===== src/rtl/rs_ooo_pkg.sv =====
// Shared types for the out-of-order reservation station: physical-register tags,
// issue packets and the per-entry storage record.
package rs_ooo_pkg;

  localparam int unsigned PREG_W = 6;

  typedef struct packed {
    logic              valid;
    logic [PREG_W-1:0] phys_reg;
    logic              ready;
  } TAG;

  typedef struct packed {
    logic [15:0] pc;
    logic [7:0]  opcode;
    TAG          t;
    TAG          t1;
    TAG          t2;
  } ID_IS_PACKET;

  typedef struct packed {
    logic        busy;
    logic        issued;
    ID_IS_PACKET pkt;
  } RS_OOO_ENTRY;

  // An absent source operand never blocks issue.
  function automatic logic operands_ready(input ID_IS_PACKET p);
    return (!p.t1.valid || p.t1.ready) && (!p.t2.valid || p.t2.ready);
  endfunction

endpackage


===== src/rtl/rs_ooo_if.sv =====
// Dispatch / wakeup / issue / remove bundle between the pipeline and the reservation station.
interface rs_ooo_if import rs_ooo_pkg::*; #(
  parameter int unsigned RS_SZ   = 8,
  parameter int unsigned NUM_CDB = 2
) ();
  localparam int unsigned IDX_W = $clog2(RS_SZ);
  localparam int unsigned CNT_W = $clog2(RS_SZ + 1);

  TAG [NUM_CDB-1:0] cdb;
  ID_IS_PACKET      dispatch_packet;
  logic             dispatch_en;
  logic [IDX_W-1:0] dispatch_idx;
  logic             full;
  logic [CNT_W-1:0] free_count;
  ID_IS_PACKET      issue_packet;
  logic [IDX_W-1:0] issue_idx;
  logic             issue_valid;
  logic             issue_ready;
  logic [IDX_W-1:0] remove_idx;
  logic             remove_en;
  logic             flush;

  modport master (
    output cdb, dispatch_packet, dispatch_en, issue_ready, remove_idx, remove_en, flush,
    input  dispatch_idx, full, free_count, issue_packet, issue_idx, issue_valid
  );

  modport slave (
    input  cdb, dispatch_packet, dispatch_en, issue_ready, remove_idx, remove_en, flush,
    output dispatch_idx, full, free_count, issue_packet, issue_idx, issue_valid
  );

endinterface


===== src/rtl/rs_ooo_age_select.sv =====
// Age matrix with oldest-ready picker; age[i][j]=1 means entry i is older than entry j.
module rs_age_select #(
  parameter int unsigned RS_SZ = 8,
  parameter int unsigned IDX_W = $clog2(RS_SZ)
) (
  input  logic             clock,
  input  logic             reset,
  input  logic             flush,
  input  logic [RS_SZ-1:0] ready,
  input  logic [RS_SZ-1:0] alloc,
  input  logic [RS_SZ-1:0] free,
  output logic [RS_SZ-1:0] grant,
  output logic [IDX_W-1:0] grant_idx,
  output logic             grant_valid
);

  logic [RS_SZ-1:0] age [RS_SZ];
  logic [RS_SZ-1:0] blocked;

  // A new entry gets an all-zero row and a set column, making it younger than everyone;
  // stale bits against idle entries are rewritten when those entries are allocated.
  always_ff @(posedge clock) begin
    if (reset || flush) begin
      for (int unsigned i = 0; i < RS_SZ; i++) age[i] <= '0;
    end else begin
      for (int unsigned i = 0; i < RS_SZ; i++) begin
        for (int unsigned j = 0; j < RS_SZ; j++) begin
          if (alloc[i])                age[i][j] <= 1'b0;
          else if (alloc[j])           age[i][j] <= 1'b1;
          else if (free[i] || free[j]) age[i][j] <= 1'b0;
        end
      end
    end
  end

  always_comb begin
    blocked   = '0;
    grant     = '0;
    grant_idx = '0;
    for (int unsigned i = 0; i < RS_SZ; i++) begin
      for (int unsigned j = 0; j < RS_SZ; j++) begin
        if (ready[j] && age[j][i]) blocked[i] = 1'b1;
      end
      grant[i] = ready[i] && !blocked[i];
      if (grant[i]) grant_idx = IDX_W'(i);
    end
    grant_valid = |ready;
  end

endmodule


===== src/rtl/rs_ooo.sv =====
// R10K-style reservation station: associative entries, CDB tag wakeup with same-cycle
// dispatch capture, oldest-ready issue over valid/ready, per-index removal and flush.
module rs_ooo import rs_ooo_pkg::*; #(
  parameter int unsigned RS_SZ   = 8,
  parameter int unsigned NUM_CDB = 2
) (
  input logic     clock,
  input logic     reset,
  rs_ooo_if.slave bus
);

  localparam int unsigned IDX_W = $clog2(RS_SZ);
  localparam int unsigned CNT_W = $clog2(RS_SZ + 1);

  RS_OOO_ENTRY      entries     [RS_SZ];
  RS_OOO_ENTRY      entries_nxt [RS_SZ];
  logic [RS_SZ-1:0] busy;
  logic [RS_SZ-1:0] rdy;
  logic [RS_SZ-1:0] alloc;
  logic [RS_SZ-1:0] free;
  logic [RS_SZ-1:0] grant;
  logic [IDX_W-1:0] grant_idx;
  logic             grant_valid;
  logic [IDX_W-1:0] free_idx;
  logic [CNT_W-1:0] free_cnt;
  logic             dispatch_fire;
  logic             issue_fire;

  function automatic logic cdb_hit(input TAG t, input TAG [NUM_CDB-1:0] c);
    logic hit;
    hit = 1'b0;
    for (int unsigned k = 0; k < NUM_CDB; k++) begin
      if (t.valid && c[k].valid && (t.phys_reg == c[k].phys_reg)) hit = 1'b1;
    end
    return hit;
  endfunction

  always_comb begin
    free_idx = '0;
    free_cnt = '0;
    for (int unsigned i = 0; i < RS_SZ; i++) begin
      busy[i] = entries[i].busy;
      rdy[i]  = entries[i].busy && !entries[i].issued && operands_ready(entries[i].pkt);
      if (!entries[i].busy) free_cnt = free_cnt + CNT_W'(1);
    end
    for (int unsigned i = RS_SZ; i > 0; i--) begin
      if (!busy[i-1]) free_idx = IDX_W'(i - 1);
    end
  end

  assign dispatch_fire = bus.dispatch_en && !(&busy) && !bus.flush;
  assign issue_fire    = grant_valid && bus.issue_ready;

  always_comb begin
    for (int unsigned i = 0; i < RS_SZ; i++) begin
      alloc[i] = dispatch_fire && (free_idx == IDX_W'(i));
      free[i]  = bus.remove_en && (bus.remove_idx == IDX_W'(i)) && busy[i];
    end
  end

  // Remove is applied after issue so a same-index accept+remove frees the entry;
  // alloc only targets idle entries, so it never collides with remove.
  always_comb begin
    for (int unsigned i = 0; i < RS_SZ; i++) begin
      entries_nxt[i] = entries[i];
      if (entries[i].busy) begin
        if (cdb_hit(entries[i].pkt.t1, bus.cdb)) entries_nxt[i].pkt.t1.ready = 1'b1;
        if (cdb_hit(entries[i].pkt.t2, bus.cdb)) entries_nxt[i].pkt.t2.ready = 1'b1;
      end
      if (issue_fire && grant[i]) entries_nxt[i].issued = 1'b1;
      if (free[i]) begin
        entries_nxt[i].busy   = 1'b0;
        entries_nxt[i].issued = 1'b0;
      end
      if (alloc[i]) begin
        entries_nxt[i].busy        = 1'b1;
        entries_nxt[i].issued      = 1'b0;
        entries_nxt[i].pkt         = bus.dispatch_packet;
        entries_nxt[i].pkt.t1.ready = bus.dispatch_packet.t1.ready
                                      | cdb_hit(bus.dispatch_packet.t1, bus.cdb);
        entries_nxt[i].pkt.t2.ready = bus.dispatch_packet.t2.ready
                                      | cdb_hit(bus.dispatch_packet.t2, bus.cdb);
      end
    end
  end

  always_ff @(posedge clock) begin
    if (reset || bus.flush) begin
      for (int unsigned i = 0; i < RS_SZ; i++) entries[i] <= '0;
    end else begin
      entries <= entries_nxt;
    end
  end

  rs_age_select #(
    .RS_SZ (RS_SZ),
    .IDX_W (IDX_W)
  ) u_age (
    .clock       (clock),
    .reset       (reset),
    .flush       (bus.flush),
    .ready       (rdy),
    .alloc       (alloc),
    .free        (free),
    .grant       (grant),
    .grant_idx   (grant_idx),
    .grant_valid (grant_valid)
  );

  assign bus.dispatch_idx = free_idx;
  assign bus.full         = &busy;
  assign bus.free_count   = free_cnt;
  assign bus.issue_valid  = grant_valid;
  assign bus.issue_idx    = grant_idx;
  assign bus.issue_packet = entries[grant_idx].pkt;

endmodule


===== src/flat_wrapper.sv =====
// flat-port wrapper written by rule: the top's interface ports become plain ports
module rs_ooo_flat import rs_ooo_pkg::*;
#(
  parameter int unsigned RS_SZ   = 8,
  parameter int unsigned NUM_CDB = 2
)
  (clock, reset, bus_cdb, bus_dispatch_packet, bus_dispatch_en, bus_issue_ready, bus_remove_idx, bus_remove_en, bus_flush, bus_dispatch_idx, bus_full, bus_free_count, bus_issue_packet, bus_issue_idx, bus_issue_valid);
  rs_ooo_if #(.RS_SZ(RS_SZ), .NUM_CDB(NUM_CDB)) bus_i ();
  input logic clock;
  input logic reset;
  input wire logic [$bits(bus_i.cdb)-1:0] bus_cdb;
  input wire logic [$bits(bus_i.dispatch_packet)-1:0] bus_dispatch_packet;
  input wire logic [$bits(bus_i.dispatch_en)-1:0] bus_dispatch_en;
  input wire logic [$bits(bus_i.issue_ready)-1:0] bus_issue_ready;
  input wire logic [$bits(bus_i.remove_idx)-1:0] bus_remove_idx;
  input wire logic [$bits(bus_i.remove_en)-1:0] bus_remove_en;
  input wire logic [$bits(bus_i.flush)-1:0] bus_flush;
  output wire logic [$bits(bus_i.dispatch_idx)-1:0] bus_dispatch_idx;
  output wire logic [$bits(bus_i.full)-1:0] bus_full;
  output wire logic [$bits(bus_i.free_count)-1:0] bus_free_count;
  output wire logic [$bits(bus_i.issue_packet)-1:0] bus_issue_packet;
  output wire logic [$bits(bus_i.issue_idx)-1:0] bus_issue_idx;
  output wire logic [$bits(bus_i.issue_valid)-1:0] bus_issue_valid;
  assign bus_i.cdb = bus_cdb;
  assign bus_i.dispatch_packet = bus_dispatch_packet;
  assign bus_i.dispatch_en = bus_dispatch_en;
  assign bus_i.issue_ready = bus_issue_ready;
  assign bus_i.remove_idx = bus_remove_idx;
  assign bus_i.remove_en = bus_remove_en;
  assign bus_i.flush = bus_flush;
  assign bus_dispatch_idx = bus_i.dispatch_idx;
  assign bus_full = bus_i.full;
  assign bus_free_count = bus_i.free_count;
  assign bus_issue_packet = bus_i.issue_packet;
  assign bus_issue_idx = bus_i.issue_idx;
  assign bus_issue_valid = bus_i.issue_valid;
  rs_ooo #(.RS_SZ(RS_SZ), .NUM_CDB(NUM_CDB)) u_core (.clock(clock), .reset(reset), .bus(bus_i));
endmodule

===== config.mk =====
export PLATFORM = ihp-sg13g2
export DESIGN_NAME = rs_ooo_flat
export DESIGN_NICKNAME = d
export VERILOG_FILES = /design/src/rtl/rs_ooo_pkg.sv /design/src/rtl/rs_ooo_if.sv /design/src/rtl/rs_ooo_age_select.sv /design/src/rtl/rs_ooo.sv /design/src/flat_wrapper.sv
export SDC_FILE = /design/constraint.sdc
export NUM_CORES = 1
export LEC_CHECK = 0
export BUFFER_PORTS_ARGS = -buffer_cell sg13g2_buf_2
export CAP_MARGIN = 20
export CORE_MARGIN = 22
export CORE_UTILIZATION = 55
export CTS_CLUSTER_DIAMETER = 40
export DETAILED_ROUTE_END_ITERATION = 12
export GPL_ROUTABILITY_DRIVEN = 1
export GPL_TIMING_DRIVEN = 0
export PLACE_DENSITY = 0.76
export SLEW_MARGIN = 20
export SYNTH_ARGS = -nofsm -noshare
export SYNTH_HDL_FRONTEND = slang
export SYNTH_SLANG_ARGS = --single-unit
export TNS_END_PERCENT = 50

===== constraint.sdc =====
create_clock -name clock -period 2.1 [get_ports clock]
set_input_delay 0.105 -clock clock [delete_from_list [all_inputs] [get_ports clock]]
set_output_delay 0.105 -clock clock [all_outputs]
set_load 0.01 [all_outputs]

==> results of run 1 <==
flip-flops by register name, indices dropped and copies added, names as in the netlist:
signal and flops:
u_core.entries 392, u_core.u_age.age 56, u_core.busy 8
critical path, stage by stage, from the launching register on:
cell and delay (ns):
dfrbpq_1 0.18, buf_8 0.08, nand2b_1 0.18, nor4_1 0.33
nor4_2 0.14, buf_1 0.10, a22oi_1 0.10, o21ai_1 0.12
and2_2 0.16, buf_8 0.09, buf_16 0.08, buf_16 0.09
buf_16 0.08, buf_16 0.08, nand2b_1 0.05, o21ai_1 0.07
a221oi_1 0.42, buf_2 0.20
logic make-up (layout without fill, tap and decap cells):
logic type / count (synthesis) / after routing / share of synthesized area
compound gates: 744 / 744 / 0.144
mux: 49 / 49 / 0.0180
xor+xnor: 225 / 225 / 0.0661
buf+inv: 480 / 1247 / 0.0990
flops: 456 / 456 / 0.452
simple gates: 1323 / 1323 / 0.220
other cells: 1 / 457 / 0.000147
synthesized netlist by cell type (all sizes together) (3+ instances only):
library cell,count
nand2,786
buf,456
dfrbpq,456
a21oi,420
o21ai,243
xnor2,151
nand2b,124
nand3,124
or2,97
xor2,74
a221oi,61
mux2,49
nor4,46
nor2,37
nand4,27
inv,24
nor2b,23
and2,21
a22oi,18
nor3,13
and3,11
and4,10
nand3b,3
per-stage QoR:
step	hold slack, ns	util	area (um^2)	TNS (ns)
finish	0.0533	0.757	67700	-34.44
global route	-0.0895	0.757	67700	-42.34
CTS	0.000144	0.737	65900	-27.46
detailed placement	0.278	0.616	55100	-143.55
global placement	0.275	0.596	53300	-6.76
floorplan	0.259	-	52700	0
where the power goes:
part           total [mW]  internal (mW)  switching (mW)
clock network        14.0           10.0            3.95
registers            11.8           11.8          0.0122
logic                1.08          0.342           0.740
what timing repair did:
item,4_1_cts,5_1_grt
hold endpoints to repair,72,58
gates resized for setup,306,195
cloned,0,0
setup endpoints to repair,363,319
pin swaps,80,87
setup buffers,180,79
hold buffers,27,13
layout make-up:
cell class                      instances  area [um^2]
Sequential cell                       456        22400
Tie cell                              456         3310
Antenna cell                            1         5.44
Clock inverter                         51          372
Inverter                               24          143
Timing Repair Buffer                  592         8060
Buffer                                426         4680
Clock buffer                          154         6530
Multi-Input combinational cell       2341        22300
Fill cell                            3549        21700
how the worst max path moves through the flow:
| stage | startpoint | endpoint | slack (ns) |
|---|---|---|---|
| floorplan | u_core.busy[1] | bus_issue_packet[36] | 0.26 |
| global placement | u_core.entries[207] | bus_issue_packet[14] | -0.31 |
| detailed placement | u_core.busy[1] | bus_issue_packet[2] | -1.26 |
| CTS | u_core.entries[157] | bus_issue_packet[15] | -0.67 |
| global route | u_core.busy[0] | bus_issue_packet[15] | -0.97 |
| finish | u_core.busy[0] | bus_issue_packet[14] | -0.91 |
layer usage:
layer,wire [um],track usage,part of all wire
Metal5,4140,0.00710,0.024
Metal4,28400,0.0498,0.16
Metal3,71300,0.280,0.41
Metal2,71100,0.412,0.41
==> metrics.md, run 1 <==
| Metric | Value |
|---|---|
| Drt via density | 6.70 |
| Clock-pin slew on the worst setup and hold paths | 0.02 ns |
| Die Y | 344 um |
| Number of max-cap violations | 0 |
| Longest Clk Path Bufs | 3 |
| Die area | 0.118 mm^2 |
| Reg2reg setup slack | -0.81 ns |
| CTS H-Tree Depth | 4 |
| Hold Violations, Final | 0 |
| Placed insts | 4045 |
| Reg2Reg Depth | 33 |
| CTS Buf Count | 115 |
| Sequential area share after synthesis | 0.452 |
| Largest net degree at the start of global routing | 17 |
| All-Layer GR Usage | 0.183 |
| Vias | 30200 |
| Distinct cell type count after synthesis | 38 |
| Initial antenna violation count | 0 |
| Max-fanout violation count | 1 |
| Antenna Violating Nets Remaining | 0 |
| Static Leakage | 1980 nW |
| Post-Syn Area | 0.0494 mm^2 |
| Share of post-route cells with drive strength above 1 | 0.144 |
| Vias in the first global route | 27100 |
| Max rail drop VDD | 0.0126 V |
| Setup WS pre-CTS | -1.26 ns |
| Total power draw | 26.9 mW |
| Synth warn | 1 |
| Total congestion overflow | 0 |
| Die W | 344 um |
| Final min period | 3.01 ns |
| Crit Path Category | flip-flop to output port |
| Hold Crit Depth | 3 |
| Skew-Pair Late Insertion Delay | 0.37 ns |
| Slew Viols, Final | 0 |
| CP arrival | 2.90 ns |
| R2r endpoint | u_core.entries[348] |
| FF-to-FF Start | u_core.entries[357] |
| Most frequent cells in the layout | nand2_1 (785), buf_1 (589), tiehi (456), dfrbpq_1 (442), a21oi_1 (412) |
| Gate count after technology mapping | 3278 |
| Post-route insts no fill | 4501 |
| Drt first pass iters | 7 |
| Tapcells | 0 |
| Worst Hold End | u_core.entries[47] |
| Initial core utilization | 0.552 |
| WP data required | 2.00 ns |
| Seq cells post-synth | 456 |
| Final HPWL DP | 125000 um |
| Maximum clock rate | 333 MHz |
| CTS root buf | buf_16 |
| Top cell type's share of synthesized area | 0.452 |
| CP Capture Type | output port |
| Drc violations | 0 |
| # clock sinks | 456 |
| Last weighted congestion value of the routability-driven placer | 0.539 |
| Core Rows | 79 |
| Tcrit/Tclk final | 1.43 |
| Most common cell after layout, fill and taps aside | nand2_1 |
| Drt total wl | 175000 um |
| Worst slew pin tran | 0.478 ns |
| Worst Hold Launch | bus_dispatch_packet[47] |
| NumNets Final | 4485 |
| Area grow syn2layout | 37.2% |
| Iteration-0 DRC count of the detailed router | 3329 |
| RSZ-0062 raised after global routing | true |
| Most used DFF post-synth | dfrbpq_1 |
| Clock Skews | 0.0374 ns |
| I/O pin cnt | 133 |
| Violated checks | fanout limit, setup timing |
| Startpoint Class | flip-flop |
| Avg Inst Size Synth | 15.1 um^2 |
| Status | finished with violations |
| Power per cell area | 397 mW/mm^2 |
| Detailed-route wire length per cell | 38.9 um |
| TritonCTS clock tree | done |
| Core area | 0.0894 mm^2 |
| Global-route wire length before repair | 235000 um |
| Max FO, Critical Path | 8 |
| Biggest area consumer among synthesized cells | dfrbpq_1 |
| Fin worst setup slack | -0.906 ns |
| Final setup fails | 50 |
| Top cells by area, synth | dfrbpq_1 (45%), nand2_1 (12%), a21oi_1 (7.7%) |
| Worst Hold Class | input pin to flip-flop |
| PortBufs | 67 |
| Slew headroom | 0.809 |
No activity file was read; power rests on OpenSTA's default activity.
==> run 2, diff against run 1 <==
Settings changed: ABC_AREA from default to 1, PLACE_DENSITY 0.76 to 0.75.
==> run 2 against run 1 <==
  * The run still ends with fanout limit, setup timing unresolved
  * Sequential cell count unchanged
  * Largest cell class is now multi-input gates
  * Fmax up 9.6%
  * Sequential share of layout area down 1.0 points
  * Die area up 3.8%
  * Highest routed layer unchanged
  * Power up 2.6%
  * Non-clock buffer count down 146
  * Register-to-register slack better by 0.68 ns
  * Design area up 3.1%
  * Sequential power about the same
  * Synthesized cell count up 11%
  * Global-route usage up 0.80 points
==> metrics.md, run 2 <==
| Metric | Value |
|---|---|
| Worst Hold Class | input pin to flip-flop (unchanged) |
| Longest Clk Path Bufs | 3 (unchanged) |
| Most common cell after layout, fill and taps aside | nand2_1 (unchanged) |
| Vias in the first global route | 28900 (was 27100) |
| Post-synthesis simple-gate area fraction | 0.249 (was 0.220) |
| Metal4 WL | 35100 um (was 28400 um) |
| Post-route insts no fill | 4795 (was 4501) |
| CP Capture Type | output port (unchanged) |
| Die W | 350 um (was 344 um) |
| Fillcell total | 3814 (was 3549) |
| WP data required | 2.00 ns (about the same) |
| Detailed-route wire length per cell | 40.3 um (was 38.9 um) |
| Hold WS | 0.0756 ns (was 0.0533 ns) |
| Total congestion overflow | 0 (unchanged) |
| Power per cell area | 395 mW/mm^2 (was 397 mW/mm^2) |
| PortBufs | 106 (was 67) |
| Metal3 Routed Length | 78100 um (was 71300 um) |
| Die Y | 350 um (was 344 um) |
| Multi-input gate area in the final layout | 0.0234 mm^2 (was 0.0223 mm^2) |
| Global-route wire length before repair | 253000 um (was 235000 um) |
| Post-Syn Area | 0.0515 mm^2 (was 0.0494 mm^2) |
| # clock sinks | 456 (unchanged) |
| Top cells by area, synth | dfrbpq_1 (43%), o21ai_1 (8.6%), nand2_1 (7.9%) (was dfrbpq_1 (45%), nand2_1 (12%), a21oi_1 (7.7%)) |
| Slew headroom | 0.825 (was 0.809) |
| Vias | 32300 (was 30200) |
| Drt first pass iters | 5 (was 7) |
| Design area | 0.0699 mm^2 (was 0.0677 mm^2) |
| Synth warn | 1 (unchanged) |
| Crit Path Category | flip-flop to output port (unchanged) |
| Maximum clock rate | 365 MHz (was 333 MHz) |
| NumNets Final | 4781 (was 4485) |
| Critical Path End | bus_issue_packet[45] (was bus_issue_packet[14]) |
| Startpoint Class | flip-flop (unchanged) |
| Fin worst setup slack | -0.641 ns (was -0.906 ns) |
| Gate count after technology mapping | 3630 (was 3278) |
| Biggest area consumer among synthesized cells | dfrbpq_1 (unchanged) |
| Worst slew pin tran | 0.439 ns (was 0.478 ns) |
| Cell with the most instances after synthesis | nand2_1 (unchanged) |
| Seq cells post-synth | 456 (unchanged) |
| Hold Violations, Final | 0 (unchanged) |
| Die area | 0.123 mm^2 (was 0.118 mm^2) |
| Violated checks | fanout limit, setup timing (unchanged) |
| Reg2reg setup slack | -0.13 ns (was -0.81 ns) |
| Drt total wl | 193000 um (was 175000 um) |
| Largest family of logic cells by synthesized area | simple AND/OR/NAND/NOR gates (unchanged) |
| Drt via density | 6.73 (was 6.70) |
| Final HPWL DP | 139000 um (was 125000 um) |
| I/O pin cnt | 133 (unchanged) |
| Max rail drop VDD | 0.0131 V (was 0.0126 V) |
| Tcrit/Tclk final | 1.31 (was 1.43) |
| Max FO, Critical Path | 8 (unchanged) |
| Setup crit start | u_core.busy[0] (unchanged) |
| TNS Setup | -26.48 ns (was -34.44 ns) |
| Reg with most FFs | u_core.entries (unchanged) |
| Number of max-cap violations | 0 (unchanged) |
| FF-to-FF Start | u_core.busy[0] (was u_core.entries[357]) |
| Antenna Violating Nets Remaining | 0 (unchanged) |
| CP arrival | 2.64 ns (was 2.90 ns) |
| Reg2Reg Depth | 20 (was 33) |
| Final min period | 2.74 ns (was 3.01 ns) |
| Sequential cell area | 0.0224 mm^2 (about the same) |
| Max reg flops | 392 (unchanged) |
| Skew-Pair Late Insertion Delay | 0.36 ns (was 0.37 ns) |
| Slew Viols, Final | 0 (unchanged) |
| Top cell type's share of synthesized area | 0.434 (was 0.452) |
| RSZ-0062 raised after global routing | true (unchanged) |
| Compound-cell area share of the yosys netlist | 0.168 (was 0.144) |
| Clock-pin slew on the worst setup and hold paths | 0.02 ns (about the same) |
| Last weighted congestion value of the routability-driven placer | 0.597 (was 0.539) |
| CTS root buf | buf_16 (unchanged) |
| Clock Skews | 0.0175 ns (was 0.0374 ns) |
| XOR/XNOR Fraction of Synth Area | 0.0251 (was 0.0661) |
| Distinct cell type count after synthesis | 36 (was 38) |
| TritonCTS clock tree | done (unchanged) |
| Tapcells | 0 (unchanged) |
| Initial antenna violation count | 0 (unchanged) |
| Largest net degree at the start of global routing | 17 (unchanged) |
| Avg Inst Size Synth | 14.2 um^2 (was 15.1 um^2) |
| Area grow syn2layout | 35.6% (was 37.2%) |
| CTS H-Tree Depth | 4 (unchanged) |
| Placement-stage cell area | 0.0575 mm^2 (was 0.0551 mm^2) |
| Sequential area share after synthesis | 0.434 (was 0.452) |
| R2r endpoint | u_core.entries[97] (was u_core.entries[348]) |
| Mux share of post-synthesis cell area | 0 (was 0.0180) |
| All-Layer GR Usage | 0.191 (was 0.183) |
| Share of post-route cells with drive strength above 1 | 0.251 (was 0.144) |
| Iteration-0 DRC count of the detailed router | 3782 (was 3329) |
| Most frequent cells in the layout | nand2_1 (501), o21ai_1 (490), tiehi (456), dfrbpq_1 (446), buf_1 (370) (was nand2_1 (785), buf_1 (589), tiehi (456), dfrbpq_1 (442), a21oi_1 (412)) |
| CTS Buf Count | 117 (was 115) |
| Static Leakage | 2070 nW (was 1980 nW) |
| Most used DFF post-synth | dfrbpq_1 (unchanged) |
| Routed length on Metal2 | 74900 um (was 71100 um) |
| Placed insts | 4432 (was 4045) |
| Status | finished with violations (unchanged) |
| Max-fanout violation count | 1 (unchanged) |
| Number of antenna diodes | 0 (was 1) |
| Drc violations | 0 (unchanged) |
| Core Rows | 80 (was 79) |
| Final setup fails | 93 (was 50) |
| Initial core utilization | 0.557 (was 0.552) |
| Core area | 0.0925 mm^2 (was 0.0894 mm^2) |
| Top post-synthesis cells by count | nand2_1 (560), o21ai_1 (490), dfrbpq_1 (456), inv_1 (311), a21oi_1 (285) (was nand2_1 (786), dfrbpq_1 (456), a21oi_1 (418), buf_1 (288), o21ai_1 (243)) |
-- run 2: per-layer routing --
layer / global-route usage / part of all wire
Metal2: 0.415 / 0.39
Metal3: 0.294 / 0.40
Metal5: 0.0108 / 0.028
Metal4: 0.0600 / 0.18
-- run 2: logic make-up (layout without fill, tap and decap cells) --
family | count (synthesis) | after routing
DFF | 456 | 456
AOI/OAI and AO/OA | 900 | 900
other | 1 | 456
xor gates and xnor gates | 89 | 89
buffers and inverters | 696 | 1406
and+or+nand+nor | 1488 | 1488
-- run 2: metrics by stage --
stage          setup slack, ns  utilization  power (mW)
3_3_place_gp            -0.100        0.603        12.9
6_report                -0.641        0.755        27.6
4_1_cts                 -0.583        0.735        27.2
3_5_place_dp             -1.51        0.622        12.9
2_1_floorplan            0.421            -        12.5
5_1_grt                 -0.796        0.755        27.9
-- run 2: power breakdown --
part | switching [mW] | internal, mW
Sequential | 0.0175 | 11.8
Combinational | 0.855 | 0.315
Clock | 4.07 | 10.5
-- run 2: final cells by class --
| type | count | share of cell area |
|---|---|---|
| clock inverters | 45 | 0.00512 |
| plain buffers | 358 | 0.0667 |
| repair buffers | 514 | 0.100 |
| multi-input cells | 2477 | 0.335 |
| tie cells | 456 | 0.0474 |
| flip-flops and latches | 456 | 0.320 |
| clock buffers | 161 | 0.0977 |
| inverters | 328 | 0.0279 |
-- run 2: how the worst min path moves through the flow --
stage,from,end,slack (ns),cells past startpoint
6_report,bus_dispatch_packet[30],u_core.entries[180],0.08,3
5_1_grt,bus_remove_idx[1],u_core.busy[3],0.02,4
4_1_cts,bus_dispatch_packet[34],u_core.entries[384],0.02,3
3_5_place_dp,u_core.entries[241],u_core.entries[241],0.28,2
3_3_place_gp,u_core.entries[223],u_core.entries[223],0.28,2
2_1_floorplan,bus_dispatch_packet[26],u_core.entries[376],0.25,2
-- run 2: worst max-delay path: stages, from the launching register on --
cell and delay [ns]:
dfrbpq_1 0.18, buf_8 0.09, inv_16 0.03, nor2_2 0.05
nand2_2 0.06, nor2_2 0.15, nand2_1 0.08, o21ai_1 0.05
nor2_1 0.06, nand2_2 0.09, buf_16 0.10, nand2_2 0.06
buf_8 0.09, nor2_2 0.11, buf_16 0.12, buf_16 0.08
buf_16 0.09, buf_16 0.08, buf_16 0.08, nor2_1 0.06
a21oi_1 0.13, nand2_1 0.08, nor2b_2 0.10, nor2_2 0.13
buf_2 0.12
-- run 2: what timing repair did --
item / in CTS / in global routing
setup buffers: 72 / 81
pin swaps: 72 / 79
hold buffers: 15 / 5
setup endpoints to repair: 221 / 344
endpoints found under the hold margin: 17 / 12
resized for setup: 394 / 223
==> run 3, diff against run 2 <==
Settings changed: BUFFER_PORTS_ARGS -buffer_cell sg13g2_buf_2 to -buffer_cell sg13g2_buf_1, CORE_ASPECT_RATIO from default to 0.6.
Clock period 2.1 ns to 3.4 ns, I/O delays scaled along.
==> run 3 against run 2 <==
  * The flow finishes with violations (fanout limit)
  * Global-route usage down 0.25 points
  * Die area increased by 0.72%
  * Wire length shrank 5.2%
  * Sequential power shrank 38%
  * Combinational power fell by 40%
  * Non-clock buffer count down 157
  * Sequential share of layout area rose by 3.7 points
  * Register-to-register slack improved by 0.98 ns
  * Sequential cell count unchanged
  * Worst setup slack improved by 0.76 ns
  * Clock-buffer cell count fell by 49
  * Utilization is 8.0 points lower
==> metrics.md, run 3 (synthesis gave the netlist of run 2 again) <==
| Metric | Value |
|---|---|
| Power per cell area | 235 mW/mm^2 (was 395 mW/mm^2) |
| Number of max-cap violations | 0 (unchanged) |
| Hold Crit Depth | 3 (unchanged) |
| Status | finished with violations (unchanged) |
| Core area | 0.0926 mm^2 (was 0.0925 mm^2) |
| P_int | 12.1 mW (was 22.6 mW) |
| Slew headroom | 0.815 (was 0.825) |
| Initial core utilization | 0.557 (about the same) |
| Antenna Violating Nets Remaining | 0 (unchanged) |
| CTS H-Tree Depth | 4 (unchanged) |
| Drt first pass iters | 5 (unchanged) |
| CP dominant cell by count | nand2_1 (was buf_16) |
| Worst Hold Launch | bus_dispatch_packet[35] (was bus_dispatch_packet[30]) |
| P_sw | 2.64 mW (was 4.95 mW) |
| Final HPWL DP | 151000 um (was 139000 um) |
| All-Layer GR Usage | 0.188 (was 0.191) |
| Global-route wire length before repair | 250000 um (was 253000 um) |
| Setup crit start | u_core.entries[7] (was u_core.busy[0]) |
| Hold WS | 0.0668 ns (was 0.0756 ns) |
| Worst Hold Class | input pin to flip-flop (unchanged) |
| Tapcells | 0 (unchanged) |
| Crit Path Category | flip-flop to output port (unchanged) |
| Number of antenna diodes | 0 (unchanged) |
| Slew Viols, Final | 0 (unchanged) |
| Detailed-route wire length per cell | 40.1 um (was 40.3 um) |
| Drc violations | 0 (unchanged) |
| Skew-Pair Late Insertion Delay | 0.33 ns (was 0.36 ns) |
| Most frequent cells in the layout | nand2_1 (559), buf_1 (501), o21ai_1 (490), dfrbpq_1 (456), tiehi (456) (was nand2_1 (501), o21ai_1 (490), tiehi (456), dfrbpq_1 (446), buf_1 (370)) |
| Sw Share | 0.180 (about the same) |
| CTS Buf Count | 93 (was 117) |
| CTS root buf | buf_16 (unchanged) |
| Clock-pin slew on the worst setup and hold paths | 0.03 ns (was 0.02 ns) |
| Static Leakage | 2270 nW (was 2070 nW) |
| Longest Clk Path Bufs | 3 (unchanged) |
| Hold Violations, Final | 0 (unchanged) |
| Max-fanout violation count | 1 (unchanged) |
| I/O pin cnt | 133 (unchanged) |
| Design area | 0.0626 mm^2 (was 0.0699 mm^2) |
| PortBufs | 106 (unchanged) |
| Last weighted congestion value of the routability-driven placer | 0.648 (was 0.597) |
| Share of post-route cells with drive strength above 1 | 0.159 (was 0.251) |
| Die W | 439 um (was 350 um) |
| Drt via density | 6.45 (was 6.73) |
| Vias in the first global route | 28900 (about the same) |
| Final setup fails | 0 (was 93) |
| Clock Skews | 0.0112 ns (was 0.0175 ns) |
| Fin worst setup slack | 0.121 ns (was -0.641 ns) |
| Die Y | 281 um (was 350 um) |
| Drt total wl | 183000 um (was 193000 um) |
| Startpoint Class | flip-flop (unchanged) |
| Largest net degree at the start of global routing | 17 (unchanged) |
| RSZ-0062 raised after global routing | false (was true) |
| Iteration-0 DRC count of the detailed router | 2924 (was 3782) |
| FF-to-FF Start | u_core.busy[4] (was u_core.busy[0]) |
| Reg2reg setup slack | 0.85 ns (was -0.13 ns) |
| NumNets Final | 4600 (was 4781) |
| Max rail drop VDD | 0.0114 V (was 0.0131 V) |
| Area grow syn2layout | 21.4% (was 35.6%) |
| Setup WS pre-CTS | -0.455 ns (was -1.51 ns) |
| Combinational fraction of design power | 0.048 (was 0.042) |
| Final min period | 3.28 ns |
| Core Rows | 62 (was 80) |
| Reg with most FFs | u_core.entries (unchanged) |
| R2r endpoint | u_core.entries[78] (was u_core.entries[97]) |
| Placement-stage cell area | 0.0573 mm^2 (was 0.0575 mm^2) |
| Die area | 0.123 mm^2 (about the same) |
| Reg2Reg Depth | 17 (was 20) |
| Max FO, Critical Path | 8 (unchanged) |
| Initial antenna violation count | 0 (unchanged) |
| # clock sinks | 456 (unchanged) |
| Flop pwr share | 0.498 (was 0.430) |
| Most common cell after layout, fill and taps aside | nand2_1 (unchanged) |
| CTS Hold Bufs | 0 (was 15) |
| Max reg flops | 392 (unchanged) |
| Vias | 29500 (was 32300) |
| WP data required | 3.23 ns (was 2.00 ns) |
| Clk network pwr share | 0.454 (was 0.527) |
| Total congestion overflow | 0 (unchanged) |
| Final core occ | 0.676 (was 0.755) |
| Maximum clock rate | 305 MHz |
| Worst slew pin tran | 0.464 ns (was 0.439 ns) |
| Violated checks | fanout limit (was fanout limit, setup timing) |
| Critical-path top delay cell | buf_1 (was dfrbpq_1) |
| Crit path cell chain | buf_4 -> nand2_1 -> nand2_2 -> nor2_2 -> inv_2 -> o21ai_1 -> nor2_1 -> nand2_2 -> nand2_1 -> nand2_1 -> nand2_1 -> nand2_2 -> buf_8 -> buf_8 -> buf_1 -> buf_4 -> buf_1 -> nand3_1 -> nor2b_1 -> nor2_1 -> buf_1 (was buf_8 -> inv_16 -> nor2_2 -> nand2_2 -> nor2_2 -> nand2_1 -> o21ai_1 -> nor2_1 -> nand2_2 -> buf_16 -> nand2_2 -> buf_8 -> nor2_2 -> buf_16 -> buf_16 -> buf_16 -> buf_16 -> buf_16 -> nor2_1 -> a21oi_1 -> nand2_1 -> nor2b_2 -> nor2_2 -> buf_2) |
| Worst Hold End | u_core.entries[385] (was u_core.entries[180]) |
| CP arrival | 3.11 ns (was 2.64 ns) |
| TritonCTS clock tree | done (unchanged) |
| Crit-path max cell delay | 0.30 ns (was 0.18 ns) |
| Post-CTS setup buffers | 0 (was 72) |
| CP Capture Type | output port (unchanged) |
| Tcrit/Tclk final | 0.964 |
## run 3: cell types whose count changed in the layout (fill, tap and decap cells not counted), sizes merged
cell         change
dlygate4sd3     -20
inv             -17
buf            -186
## run 3: worst max-delay path, delay by kind of cell, from the launching register on
family,cells,cell delay (ns)
AND/OR/NAND/NOR,12,1.27
AO/OA/AOI/OAI,1,0.10
buffers and inverters,8,1.19
flip-flops,1,0.17
## run 3: routing by layer
layer	vias to the layer above	wire length (um)	GRT usage
Metal1	13500	-	-
Metal2	13200	61200	0.321
Metal3	2138	91300	0.355
Metal4	634	16700	0.0246
Metal5	-	14200	0.0449
## run 3: cell type report
class	instances	area, um^2
plain buffers	368	4510
repair buffers	347	2640
fillers	4611	30000
clock buffers	112	4840
multi-input cells	2477	22800
flip-flops and latches	456	22300
tie cells	456	3310
inverters	328	1880
clock inverters	28	210
## run 3: how the worst max path moves through the flow
stage                                      end  slack, ns  cells after the start
after floorplan           bus_issue_packet[35]       1.66                     23
after global placement    bus_issue_packet[25]       0.87                     20
after detailed placement  bus_issue_packet[11]      -0.45                     26
after CTS                 bus_issue_packet[45]       0.03                     25
after global routing      bus_issue_packet[31]      0.004                     21
final                     bus_issue_packet[11]       0.12                     21
## run 3: repair_timing
item,in CTS,in global routing
resized for setup,30,24
pin swaps,0,0
setup endpoints to repair,48,34
hold endpoints to repair,0,0
## run 3: power by group through the flow
| stage | Clock [mW] | Sequential [mW] | Combinational (mW) |
|---|---|---|---|
| after floorplan | 0 | 7.37 | 0.347 |
| after global placement | 0 | 7.38 | 0.598 |
| after detailed placement | 0 | 7.38 | 0.651 |
| after CTS | 6.60 | 7.32 | 0.655 |
| after global routing | 6.83 | 7.32 | 0.719 |
| final | 6.67 | 7.32 | 0.704 |
## run 3: stage by stage
| stage | total power, mW | TNS (ns) | instances |
|---|---|---|---|
| 6_report | 14.7 | 0 | 4572 |
| 5_1_grt | 14.9 | 0 | 4572 |
| 4_1_cts | 14.6 | 0 | 4572 |
| 3_5_place_dp | 8.03 | -13.64 | 4432 |
| 3_3_place_gp | 7.97 | 0 | 4191 |
| 2_1_floorplan | 7.72 | 0 | 4085 |
